File: src/rtl/fp16_pkg.sv
// Shared widths, raw-significand bit positions, FSM encoding and small helpers
// for the half-precision normalise-and-round stage.
package fp16_pkg;

  localparam int EXP_W  = 5;
  localparam int MAN_W  = 10;
  localparam int RAW_W  = MAN_W + 5;
  // Internal exponent: two extra bits so carries above 31 and shifts below 0 stay visible.
  localparam int EXP_IW = EXP_W + 2;
  localparam int LZC_W  = 4;

  localparam int CARRY_BIT = 14;
  localparam int HID_BIT   = 13;
  localparam int MAN_HI    = 12;
  localparam int MAN_LO    = 3;
  localparam int G_BIT     = 2;
  localparam int R_BIT     = 1;
  localparam int S_BIT     = 0;

  localparam logic [EXP_IW-2:0] EXP_MAX = 6'd31;

  typedef enum logic [1:0] {
    IDLE  = 2'd0,
    NORM  = 2'd1,
    ROUND = 2'd2,
    OUT   = 2'd3
  } state_t;

  // Round-to-nearest-even increment: above half, or exactly half with odd lsb.
  function automatic logic rne_inc(input logic [RAW_W-1:0] raw);
    return raw[G_BIT] & (raw[R_BIT] | raw[S_BIT] | raw[MAN_LO]);
  endfunction

  // Internal exponent is two's complement; these avoid signed-compare surprises.
  function automatic logic exp_le_zero(input logic [EXP_IW-1:0] e);
    return e[EXP_IW-1] || (e == '0);
  endfunction

  function automatic logic exp_ge_max(input logic [EXP_IW-1:0] e);
    return !e[EXP_IW-1] && (e[EXP_IW-2:0] >= EXP_MAX);
  endfunction

endpackage

File: src/rtl/fp16_lzc.sv
// Leading-zero counter over the 15-bit raw significand (count 15 for an all-zero word).
module fp16_lzc
  import fp16_pkg::*;
(
  input  logic [RAW_W-1:0] value,
  output logic [LZC_W-1:0] count
);

  // Ascending scan: the highest set bit is the last one to write the count.
  always_comb begin
    count = LZC_W'(RAW_W);
    for (int i = 0; i < RAW_W; i++) begin
      if (value[i]) count = LZC_W'(RAW_W - 1 - i);
    end
  end

endmodule

File: src/rtl/fp16_norm_round.sv
// Post-add normalise/round stage for fp16: IDLE -> NORM -> ROUND -> OUT, one op in flight.
// Define FP16_NORM_LZC_EN to replace the bit-serial left shift with a one-cycle LZC shift.
module fp16_norm_round
  import fp16_pkg::*;
(
  input  logic             clk,
  input  logic             rst_n,
  input  logic             in_valid,
  output logic             in_ready,
  input  logic             in_Sign,
  input  logic [EXP_W-1:0] in_Exponent,
  input  logic [RAW_W-1:0] in_Raw,
  output logic             out_valid,
  input  logic             out_ready,
  output logic             out_Sign,
  output logic [EXP_W-1:0] out_Exponent,
  output logic [MAN_W-1:0] out_Mantissa,
  output logic             out_OverFlow,
  output logic             out_UnderFlow,
  output state_t           dbg_state
);

  // Handshake: a transfer happens on a rising edge where valid and ready are both
  // high; out_valid and the data outputs then stay frozen until out_ready is seen.

  state_t              state, state_n;
  logic                sign_q, sign_n;
  logic [EXP_IW-1:0]   exp_q, exp_n;
  logic [RAW_W-1:0]    raw_q, raw_n;
  logic                zero_q, zero_n;
  logic                uf_q, uf_n;

  logic                o_sign_n, o_of_n, o_uf_n, o_valid_n;
  logic [EXP_W-1:0]    o_exp_n;
  logic [MAN_W-1:0]    o_man_n;

  logic [MAN_W:0]      man_sum;
  logic [EXP_IW-1:0]   exp_rnd;
  logic [EXP_IW-1:0]   exp_dec;

`ifdef FP16_NORM_LZC_EN
  logic [LZC_W-1:0]    lz;
  logic [LZC_W-1:0]    shift_amt;
  logic [EXP_IW-1:0]   exp_shift;

  fp16_lzc u_lzc (
    .value (raw_q),
    .count (lz)
  );

  // Only used when neither carry nor hidden is set, so lz is at least 2 here.
  assign shift_amt = lz - LZC_W'(1);
  assign exp_shift = exp_q - {{(EXP_IW-LZC_W){1'b0}}, shift_amt};
`endif

  assign in_ready  = (state == IDLE);
  assign dbg_state = state;

  always_comb begin
    state_n   = state;
    sign_n    = sign_q;
    exp_n     = exp_q;
    raw_n     = raw_q;
    zero_n    = zero_q;
    uf_n      = uf_q;
    o_sign_n  = out_Sign;
    o_exp_n   = out_Exponent;
    o_man_n   = out_Mantissa;
    o_of_n    = out_OverFlow;
    o_uf_n    = out_UnderFlow;
    o_valid_n = out_valid;

    man_sum = {1'b0, raw_q[MAN_HI:MAN_LO]} + {{MAN_W{1'b0}}, rne_inc(raw_q)};
    exp_rnd = exp_q + {{(EXP_IW-1){1'b0}}, man_sum[MAN_W]};
    exp_dec = exp_q - {{(EXP_IW-1){1'b0}}, 1'b1};

    case (state)
      IDLE: begin
        if (in_valid) begin
          sign_n  = in_Sign;
          exp_n   = {2'b00, in_Exponent};
          raw_n   = in_Raw;
          zero_n  = 1'b0;
          uf_n    = 1'b0;
          state_n = NORM;
        end
      end

      NORM: begin
        if (raw_q == '0) begin
          zero_n  = 1'b1;
          state_n = ROUND;
        end else if (raw_q[CARRY_BIT]) begin
          raw_n = {1'b0, raw_q[RAW_W-1:2], raw_q[R_BIT] | raw_q[S_BIT]};
          exp_n = exp_q + {{(EXP_IW-1){1'b0}}, 1'b1};
`ifdef FP16_NORM_LZC_EN
          state_n = ROUND;
`else
          // Right shift counts as a shift cycle; the next NORM pass sees hidden=1.
          state_n = NORM;
`endif
        end else if (raw_q[HID_BIT]) begin
          state_n = ROUND;
        end else begin
`ifdef FP16_NORM_LZC_EN
          if (exp_le_zero(exp_shift)) begin
            uf_n = 1'b1;
          end else begin
            raw_n = raw_q << shift_amt;
            exp_n = exp_shift;
          end
          state_n = ROUND;
`else
          raw_n = raw_q << 1;
          exp_n = exp_dec;
          if (exp_le_zero(exp_dec)) begin
            uf_n    = 1'b1;
            state_n = ROUND;
          end
`endif
        end
      end

      ROUND: begin
        o_sign_n  = sign_q;
        o_valid_n = 1'b1;
        state_n   = OUT;
        if (zero_q || uf_q) begin
          o_exp_n = '0;
          o_man_n = '0;
          o_of_n  = 1'b0;
          o_uf_n  = uf_q;
        end else if (exp_ge_max(exp_rnd)) begin
          o_exp_n = '1;
          o_man_n = '0;
          o_of_n  = 1'b1;
          o_uf_n  = 1'b0;
        end else begin
          o_exp_n = exp_rnd[EXP_W-1:0];
          o_man_n = man_sum[MAN_W-1:0];
          o_of_n  = 1'b0;
          o_uf_n  = 1'b0;
        end
      end

      OUT: begin
        if (out_ready) begin
          o_valid_n = 1'b0;
          state_n   = IDLE;
        end
      end

      default: begin
        state_n   = IDLE;
        o_valid_n = 1'b0;
      end
    endcase
  end

  always_ff @(posedge clk or negedge rst_n) begin
    if (!rst_n) begin
      state         <= IDLE;
      sign_q        <= 1'b0;
      exp_q         <= '0;
      raw_q         <= '0;
      zero_q        <= 1'b0;
      uf_q          <= 1'b0;
      out_valid     <= 1'b0;
      out_Sign      <= 1'b0;
      out_Exponent  <= '0;
      out_Mantissa  <= '0;
      out_OverFlow  <= 1'b0;
      out_UnderFlow <= 1'b0;
    end else begin
      state         <= state_n;
      sign_q        <= sign_n;
      exp_q         <= exp_n;
      raw_q         <= raw_n;
      zero_q        <= zero_n;
      uf_q          <= uf_n;
      out_valid     <= o_valid_n;
      out_Sign      <= o_sign_n;
      out_Exponent  <= o_exp_n;
      out_Mantissa  <= o_man_n;
      out_OverFlow  <= o_of_n;
      out_UnderFlow <= o_uf_n;
    end
  end

endmodule
File: config.mk
export PLATFORM = ihp-sg13g2
export DESIGN_NAME = fp16_norm_round
export DESIGN_NICKNAME = d
export VERILOG_FILES = /design/src/rtl/fp16_pkg.sv /design/src/rtl/fp16_lzc.sv /design/src/rtl/fp16_norm_round.sv
export SDC_FILE = /design/constraint.sdc
export NUM_CORES = 1
export LEC_CHECK = 0
export BUFFER_PORTS_ARGS = -buffer_cell sg13g2_buf_2
export CAP_MARGIN = 10
export CORE_AREA = 18 18 129 132
export CTS_CLUSTER_SIZE = 7
export DETAILED_ROUTE_END_ITERATION = 8
export DIE_AREA = 0 0 147 150
export PLACE_DENSITY = 0.63
export SYNTH_ARGS = -nofsm -noshare
export SYNTH_HDL_FRONTEND = slang
export SYNTH_SLANG_ARGS = --single-unit
export TNS_END_PERCENT = 20
File: constraint.sdc
create_clock -name clk -period 1.7 [get_ports clk]
set_input_delay 0.255 -clock clk [delete_from_list [all_inputs] [get_ports clk]]
set_output_delay 0.255 -clock clk [all_outputs]
set_load 0.02 [all_outputs]
==> results by group, run 1 <==
Routing
  • Post-DRT Antenna Nets: 0
  • Wl on Metal2: 5140 um
  • DR DRC count: 0
  • Via count: 2622
  • Vias per inst: 6.41
  • Metal3 wire len: 4870 um
  • Routed WL: roughly 10000 um
  • Routed length on Metal4: about 210 um
  • Initial DRT Pass Iterations: 5
  • First DRT Iteration DRCs: 262
  • Routed len/inst: 25.0 um

Layout
  • Register area: 2250 sq um
  • Synth-to-layout area growth: 12.5%
  • Finished Layout Cells: 409
  • # fillers: 775
  • # diodes: 0
  • Final nets: 434
  • Multi-input logic area: 2480 sq um
  • Fraction of layout cells with a size suffix above 1: 14.9%

Placed design
  • Dpl cells: between 300 and 400
  • IO Port Bufs: 46
  • Placer Congestion: 0.471
  • Final HPWL from detailed placement: 7850 um

Pwr
  • Internal power: 3.06 mW
  • Logic pwr share: 39.5%
  • Worst IR Drop VDD: 0.0104 V
  • Clock power share: 9.2%
  • Switching power: ~1.7 mW
  • Power per cell area: 841 nW/um^2
  • Leak: 419 nW
  • Flop pwr share: 51.3%
  • Sw frac: 35.5%

STA
  • Sum of negative setup slack: 0 ps
  • Fmax: 0.670 GHz
  • Final clock period utilization by the worst path: between 80 and 90%
  • RSZ-0062 raised after global routing: no
  • Final setup vio count: 0
  • Worst Hold Margin: 180 ps
  • Worst-margin pin slew: around 370 ps
  • Slew headroom: 85.3%
  • Max-fanout violation count: 0
  • Final hold vios: 0
  • Max-slew violations: 0
  • Crit path time final: 1490 ps
  • Clk_skew: 5.93 ps

Critical path
  • Crit Path Class: flop to flop
  • Critical path's largest stage delay: between 200 and 300 ps
  • Buf/Inv on CP: 1
  • Largest delay share family, worst path: simple AND/OR/NAND/NOR gates
  • Critical path cell sequence: nand3_1 -> nor3_2 -> mux2_2 -> a221oi_1 -> buf_1 -> o21ai_1
  • Worst path slowest cell: dfrbpq_1
  • Startpoint Class: flop
  • CP max FO: 6
  • Crit path arrival time: 1610 ps
  • Req. time, crit path: 1820 ps
  • CP endpoint kind: flop

Synthesis
  • Synthesized area: roughly 5000 sq um
  • Synth Register Bits: 46
  • Mean Syn Cell Area: between 10 and 15 sq um
  • YS warnings: 1
  • Area contributors post-synth: dfrbpq_1 (45%), o21ai_1 (7.8%), nand2_1 (6.8%), nor2_1 (4.9%), a21oi_1 (4.0%)
  • Largest family of logic cells by synthesized area: simple AND/OR/NAND/NOR gates
  • Multiplexer area fraction after synthesis: 3.65%
  • Yosys top cell by area: dfrbpq_1
  • Netlist cell types: 31
  • Simple-Gate Fraction of Synth Area: 24.9%
  • Synth top area share: 44.9%
  • Compound-Gate Fraction of Synth Area: 16.5%
  • Mapped Cells: between 300 and 400
  • Sequential cell area fraction in the yosys report: between 40 and 50%
  • Post-Syn Nets: 362
  • XOR/XNOR Fraction of Synth Area: 4.34%

Worst hold path
  • HP Class: input port to flop

GRT
  • Gr ovfl total: 0
  • Initial antenna violation count: 0
  • First-pass GRT wire length: 16400 um
  • Largest net degree at the start of global routing: 9
  • Gr usage total: 6.65%
  • Number of global-route vias before repair: 2691

CTS
  • CTS tree: built
  • TritonCTS buffer count: 9
  • Worst skew pair latency: 240 ps
  • CTS H-tree depth: 3
  • Clock sinks: 46
  • Worst-case clock buffer depth: 2
  • Worst-path clk slew: 50 ps
  • Hold_buf cts: 0
  • # Post-CTS Setup Buffers: 0
  • Clk root buf: buf_4
  • Post-CTS sizing: 0

Job
  • MaxCap Viol Count: 0

Outcome
  • Status: completed

Floorplanning
  • FP Rows: 29
  • Chip width: 147 um
  • Vert. Die Dim: 150 um
  • Io pins: 47
  • Tap cells: 0
  • Starting Density: 41.5%
  • Die outline area: 22100 sq um
  • Core Area: 12100 sq um
-- cells in the mapped netlist --
master and count:
buf_2 4, a21oi_1 22, a22oi_1 18, nand4_1 6
a221oi_1 3, or2_2 1, inv_1 9, nor3_1 12
xor2_1 7, buf_1 18, nand2_1 47, nand2b_1 5
nor2_2 1, buf_8 1, nand3_1 7, nor3_2 1
nor4_1 10, or2_1 4, nor2_1 34, mux2_2 1
nor2b_1 3, o21ai_1 43, or4_1 2, and3_1 3
or3_1 1, buf_4 3, and4_1 3, mux2_1 9
dfrbpq_1 46, and2_1 5, xnor2_1 8
-- final cells by class --
cell class / instances / share of cell area (%)
repair buffers: 87 / 12.7
multi-input cells: 256 / 44.0
flip-flops and latches: 46 / 39.9
clock buffers: 9 / 2.32
inverters: 9 / 0.868
clock inverters: 2 / 0.193
-- routing by layer --
metal / share of wire [%] / vias up / global-route usage [%]
Metal3: 48 / 40 / 10.9
Metal4: 2.1 / 0 / 0
Metal5: 0 / - / 0
Metal1: - / 1364 / -
Metal2: 50 / 1218 / 16.4
-- placed cells by master (no fill, tap or decap) --
cell type / count
nor2_1: 34
or3_1: 1
nand3_1: 7
and4_1: 3
or2_1: 4
buf_4: 9
mux2_1: 9
nand2_1: 47
or2_2: 1
nor3_2: 1
mux2_2: 1
inv_1: 11
dfrbpq_1: 46
nand2b_1: 5
a22oi_1: 18
or4_1: 2
nor3_1: 12
buf_1: 39
nor2_2: 1
and2_1: 5
a21oi_1: 22
nand4_1: 6
and3_1: 3
xnor2_1: 8
o21ai_1: 43
xor2_1: 7
a221oi_1: 3
nor4_1: 10
nor2b_1: 3
buf_2: 48
-- per-stage QoR --
stage | util, % | worst slack (ps) | power (mW) | cell area, sq um
after global routing | 46.6 | 60.4 | 5.09 | 5640
after global placement | 45.5 | 275 | 4.30 | 5500
after CTS | 46.6 | 205 | 4.77 | 5640
final | 46.6 | 207 | 4.75 | 5640
after detailed placement | 45.5 | 232 | 4.32 | 5500
after floorplan | - | 384 | 3.75 | 5020
-- worst paths after layout --
path / endpoint / cells after the start / slack, ps / startpoint
worst max-delay path: out_Mantissa[4]$_DFFE_PN0P_ / 6 / 210 / raw_q[12]$_DFFE_PN0P_
worst min-delay path: raw_q[14]$_DFFE_PN0P_ / 3 / 180 / in_Raw[14]
worst max register to register: out_Mantissa[4]$_DFFE_PN0P_ / 6 / 210 / raw_q[12]$_DFFE_PN0P_
worst min register to register: out_Mantissa[7]$_DFFE_PN0P_ / 2 / 280 / out_Mantissa[7]$_DFFE_PN0P_
max in group asynchronous: dbg_state[0]$_DFFE_PN0P_ / 3 / 970 / rst_n
min in group asynchronous: exp_q[1]$_DFFE_PN0P_ / 1 / 270 / rst_n
-- sequential cells by signal, indices dropped and copies added, names as in the netlist --
signal         flops
out_UnderFlow      1
exp_q              7
sign_q             1
out_Mantissa      10
out_Exponent       5
out_valid          1
dbg_state          2
raw_q             15
zero_q             1
uf_q               1
out_Sign           1
out_OverFlow       1
-- cells by family after synthesis --
family / Yosys count
AO/OA/AOI/OAI: 86
XOR/XNOR: 15
buffers and inverters: 35
flip-flops: 46
multiplexers: 10
AND/OR/NAND/NOR: 145
-- worst reg2reg max path, delay by kind of cell, from the launching register on --
family | cells | stage delay [ps]
AOI/OAI and AO/OA | 2 | 230
muxes | 1 | 240
and+or+nand+nor | 2 | 450
buffers and inverters | 1 | 190
DFF | 1 | 270
-- power by group through the flow --
stage | Sequential [mW] | Clock (mW) | Combinational (mW)
2_1_floorplan | 2.46 | 0 | 1.29
3_3_place_gp | 2.44 | 0 | 1.86
3_5_place_dp | 2.45 | 0 | 1.87
4_1_cts | 2.43 | 0.454 | 1.88
5_1_grt | 2.48 | 0.490 | 2.11
6_report | 2.43 | 0.436 | 1.88
Note: power is estimated with default switching activity, not from simulation.
==> inputs of run 2 (changes only) <==
Settings changed: PLACE_DENSITY 0.63 to unset.
==> run 2 against run 1 <==
Power up 0.37%. Largest cell class unchanged. Core utilization up 0.36 points. Via count down 0.69%. Sequential power about the same. Hold slack better by 2.6 ps. Largest power group unchanged. Die area unchanged. Setup slack better by 61 ps. Final cell count up 1.5%.
==> results by group, run 2 (same netlist as run 1, synthesis figures left out) <==
GRT
  • GR Util Metal2: 16.7% (+0.30 points)
  • Metal4 Resource Use GR: 0% (unchanged)
  • Most used routing layer: Metal2
  • Number of global-route vias before repair: 2657 (-1.3%)
  • Gr ovfl total: 0 (unchanged)
  • Initial antenna violation count: 0 (unchanged)
  • Metal3 usage: 10.3% (-0.54 points)
  • Gr usage total: 6.55% (-0.092 points)
  • Largest net degree at the start of global routing: 9 (unchanged)
  • First-pass GRT wire length: 16300 um (-0.44%)

STA
  • Final hold vios: 0 (unchanged)
  • Max-slew violations: 0 (unchanged)
  • Max-fanout violation count: 0 (unchanged)
  • Final clock period utilization by the worst path: 84.2% (-3.6 points)
  • RSZ-0062 raised after global routing: no
  • Slew headroom: 88.3% (+3.0 points)
  • Final setup vio count: 0 (unchanged)
  • Worst-margin pin slew: 294 ps (-74.4 ps)
  • Clk_skew: 6.43 ps (+0.495 ps)
  • Crit path time final: 1430 ps (-61.1 ps)
  • Fmax: 0.698 GHz (+4.3%)
  • Sum of negative setup slack: 0 ps (unchanged)

Floorplanning
  • Io pins: 47 (unchanged)
  • Tap cells: 0 (unchanged)
  • FP Rows: 29 (unchanged)
  • Die outline area: 22100 sq um (unchanged)
  • Core Area: 12100 sq um (unchanged)
  • Chip width: 147 um (unchanged)
  • Vert. Die Dim: 150 um (unchanged)
  • Starting Density: 41.5% (unchanged)

Critical path
  • Most common cell on crit path: nand3_1
  • CP Depth: 6 (unchanged)
  • Reg-to-reg startpoint: raw_q[10]$_DFFE_PN0P_
  • Setup crit end: out_Exponent[4]$_DFFE_PN0P_
  • CP startpoint: raw_q[10]$_DFFE_PN0P_
  • Critical path's largest stage delay: 270 ps (about the same)
  • Startpoint Class: flop
  • Req. time, crit path: 1800 ps (-20 ps)
  • Crit Path Class: flop to flop
  • Reg2reg setup slack: 270 ps (+60 ps)
  • Buf/Inv on CP: 1 (unchanged)
  • CP endpoint kind: flop
  • CP max FO: 8 (+2)
  • Worst Reg-to-Reg Cells: 6 (unchanged)
  • Largest delay share family, worst path: simple AND/OR/NAND/NOR gates
  • FF-to-FF End: out_Exponent[4]$_DFFE_PN0P_
  • Worst path slowest cell: dfrbpq_1
  • Crit path arrival time: 1530 ps (-80 ps)
  • Critical path cell sequence: nand3_1 -> nor3_2 -> buf_1 -> mux2_1 -> nand4_1 -> nand3_1

Layout
  • Final core utilization: 47.0% (+0.36 points)
  • Multi-input logic area: 2480 sq um (unchanged)
  • Synth-to-layout area growth: 13.3%
  • # diodes: 0 (unchanged)
  • Fraction of layout cells with a size suffix above 1: 14.7% (-0.22 points)
  • Register area: 2250 sq um (unchanged)
  • # fillers: 755 (-2.6%)
  • Commonest non-fill, non-tap cell in the layout: buf_2
  • Commonest non-fill, non-tap cells in the layout: buf_2 (48), nand2_1 (47), dfrbpq_1 (46)
  • Largest reg by FF count: raw_q
  • Largest register FFs: 15 (unchanged)
  • Biggest regs: raw_q (15), out_Mantissa (10), exp_q (7)
  • Final nets: 440 (+1.4%)

CTS
  • CTS tree: built
  • Worst-path clk slew: 50 ps (about the same)
  • Hold_buf cts: 0 (unchanged)
  • Post-CTS sizing: 0 (unchanged)
  • Clk root buf: buf_4
  • Worst skew pair latency: 230 ps (about the same)
  • Clock sinks: 46 (unchanged)
  • TritonCTS buffer count: 9 (unchanged)
  • CTS H-tree depth: 3 (unchanged)
  • Worst-case clock buffer depth: 2 (unchanged)
  • # Post-CTS Setup Buffers: 0 (unchanged)

Routing
  • Routed len/inst: 24.8 um (-0.92%)
  • First DRT Iteration DRCs: 170 (-35%)
  • Metal3 wire len: 4660 um (-4.3%)
  • DR DRC count: 0 (unchanged)
  • Routed WL: 10300 um (+0.54%)
  • Via count: 2604 (-0.69%)
  • Vias per inst: 6.27 (-2.1%)
  • Wl on Metal2: 5470 um (+6.4%)
  • Initial DRT Pass Iterations: 4 (-1)
  • Post-DRT Antenna Nets: 0 (unchanged)
  • Routed length on Metal4: 150 um (-30%)

Placed design
  • Placer Congestion: 0.473 (+0.38%)
  • IO Port Bufs: 46 (unchanged)
  • Final HPWL from detailed placement: 7970 um (+1.4%)

Pwr
  • Worst IR Drop VDD: 0.0120 V (+15%)
  • Leak: 418 nW (-0.22%)
  • Power per cell area: 838 nW/um^2 (-0.40%)

Outcome
  • Status: completed

Job
  • MaxCap Viol Count: 0 (unchanged)

Worst hold path
  • HP Class: input port to flop
run 2: cell types whose count changed in the layout (fill, tap and decap cells not counted):
cell / change
buf_1: +6
run 2: layer usage:
metal   vias to the layer above  share of wire (%)
Metal3                       35                 45
Metal5                        -                  0
Metal2                     1196                 53
Metal4                        0                1.5
Metal1                     1373                  -
run 2: power breakdown:
group	switching, mW	total [mW]	internal [mW]
clock	0.238	0.436	0.198
combinational	1.13	1.89	0.757
sequential	0.318	2.44	2.12
total	1.69	4.76	3.08
run 2: layout make-up:
| type | count | share of cell area (%) |
|---|---|---|
| Clock buffer | 9 | 2.30 |
| Clock inverter | 2 | 0.191 |
| Inverter | 9 | 0.862 |
| Multi-Input combinational cell | 256 | 43.6 |
| Sequential cell | 46 | 39.6 |
| Timing Repair Buffer | 93 | 13.4 |
run 2: how the worst min path moves through the flow:
stage                           startpoint                          end  slack (ps)  cells after the start
2_1_floorplan             uf_q$_DFFE_PN0P_             uf_q$_DFFE_PN0P_         270                      2
6_report                        in_Raw[14]        raw_q[14]$_DFFE_PN0P_         180                      3
3_3_place_gp      out_OverFlow$_DFFE_PN0P_     out_OverFlow$_DFFE_PN0P_         270                      2
4_1_cts                         in_Raw[14]        raw_q[14]$_DFFE_PN0P_         170                      3
5_1_grt                         in_Raw[14]        raw_q[14]$_DFFE_PN0P_         170                      3
3_5_place_dp   out_Mantissa[9]$_DFFE_PN0P_  out_Mantissa[9]$_DFFE_PN0P_         280                      2
run 2: through the flow:
stage	instances	hold slack (ps)	worst slack [ps]	total power [mW]	instance area (sq um)
global route	415	171	200	5.08	5690
global placement	404	275	329	4.30	5540
finish	415	183	268	4.76	5690
detailed placement	404	277	307	4.34	5540
CTS	415	173	288	4.78	5690
floorplan	337	269	384	3.75	5020
run 2: tightest hold or removal path: cells and delay by family:
family	cells	cell delay, ps
and+or+nand+nor	1	30
AOI/OAI and AO/OA	1	40
buffers and inverters	1	60
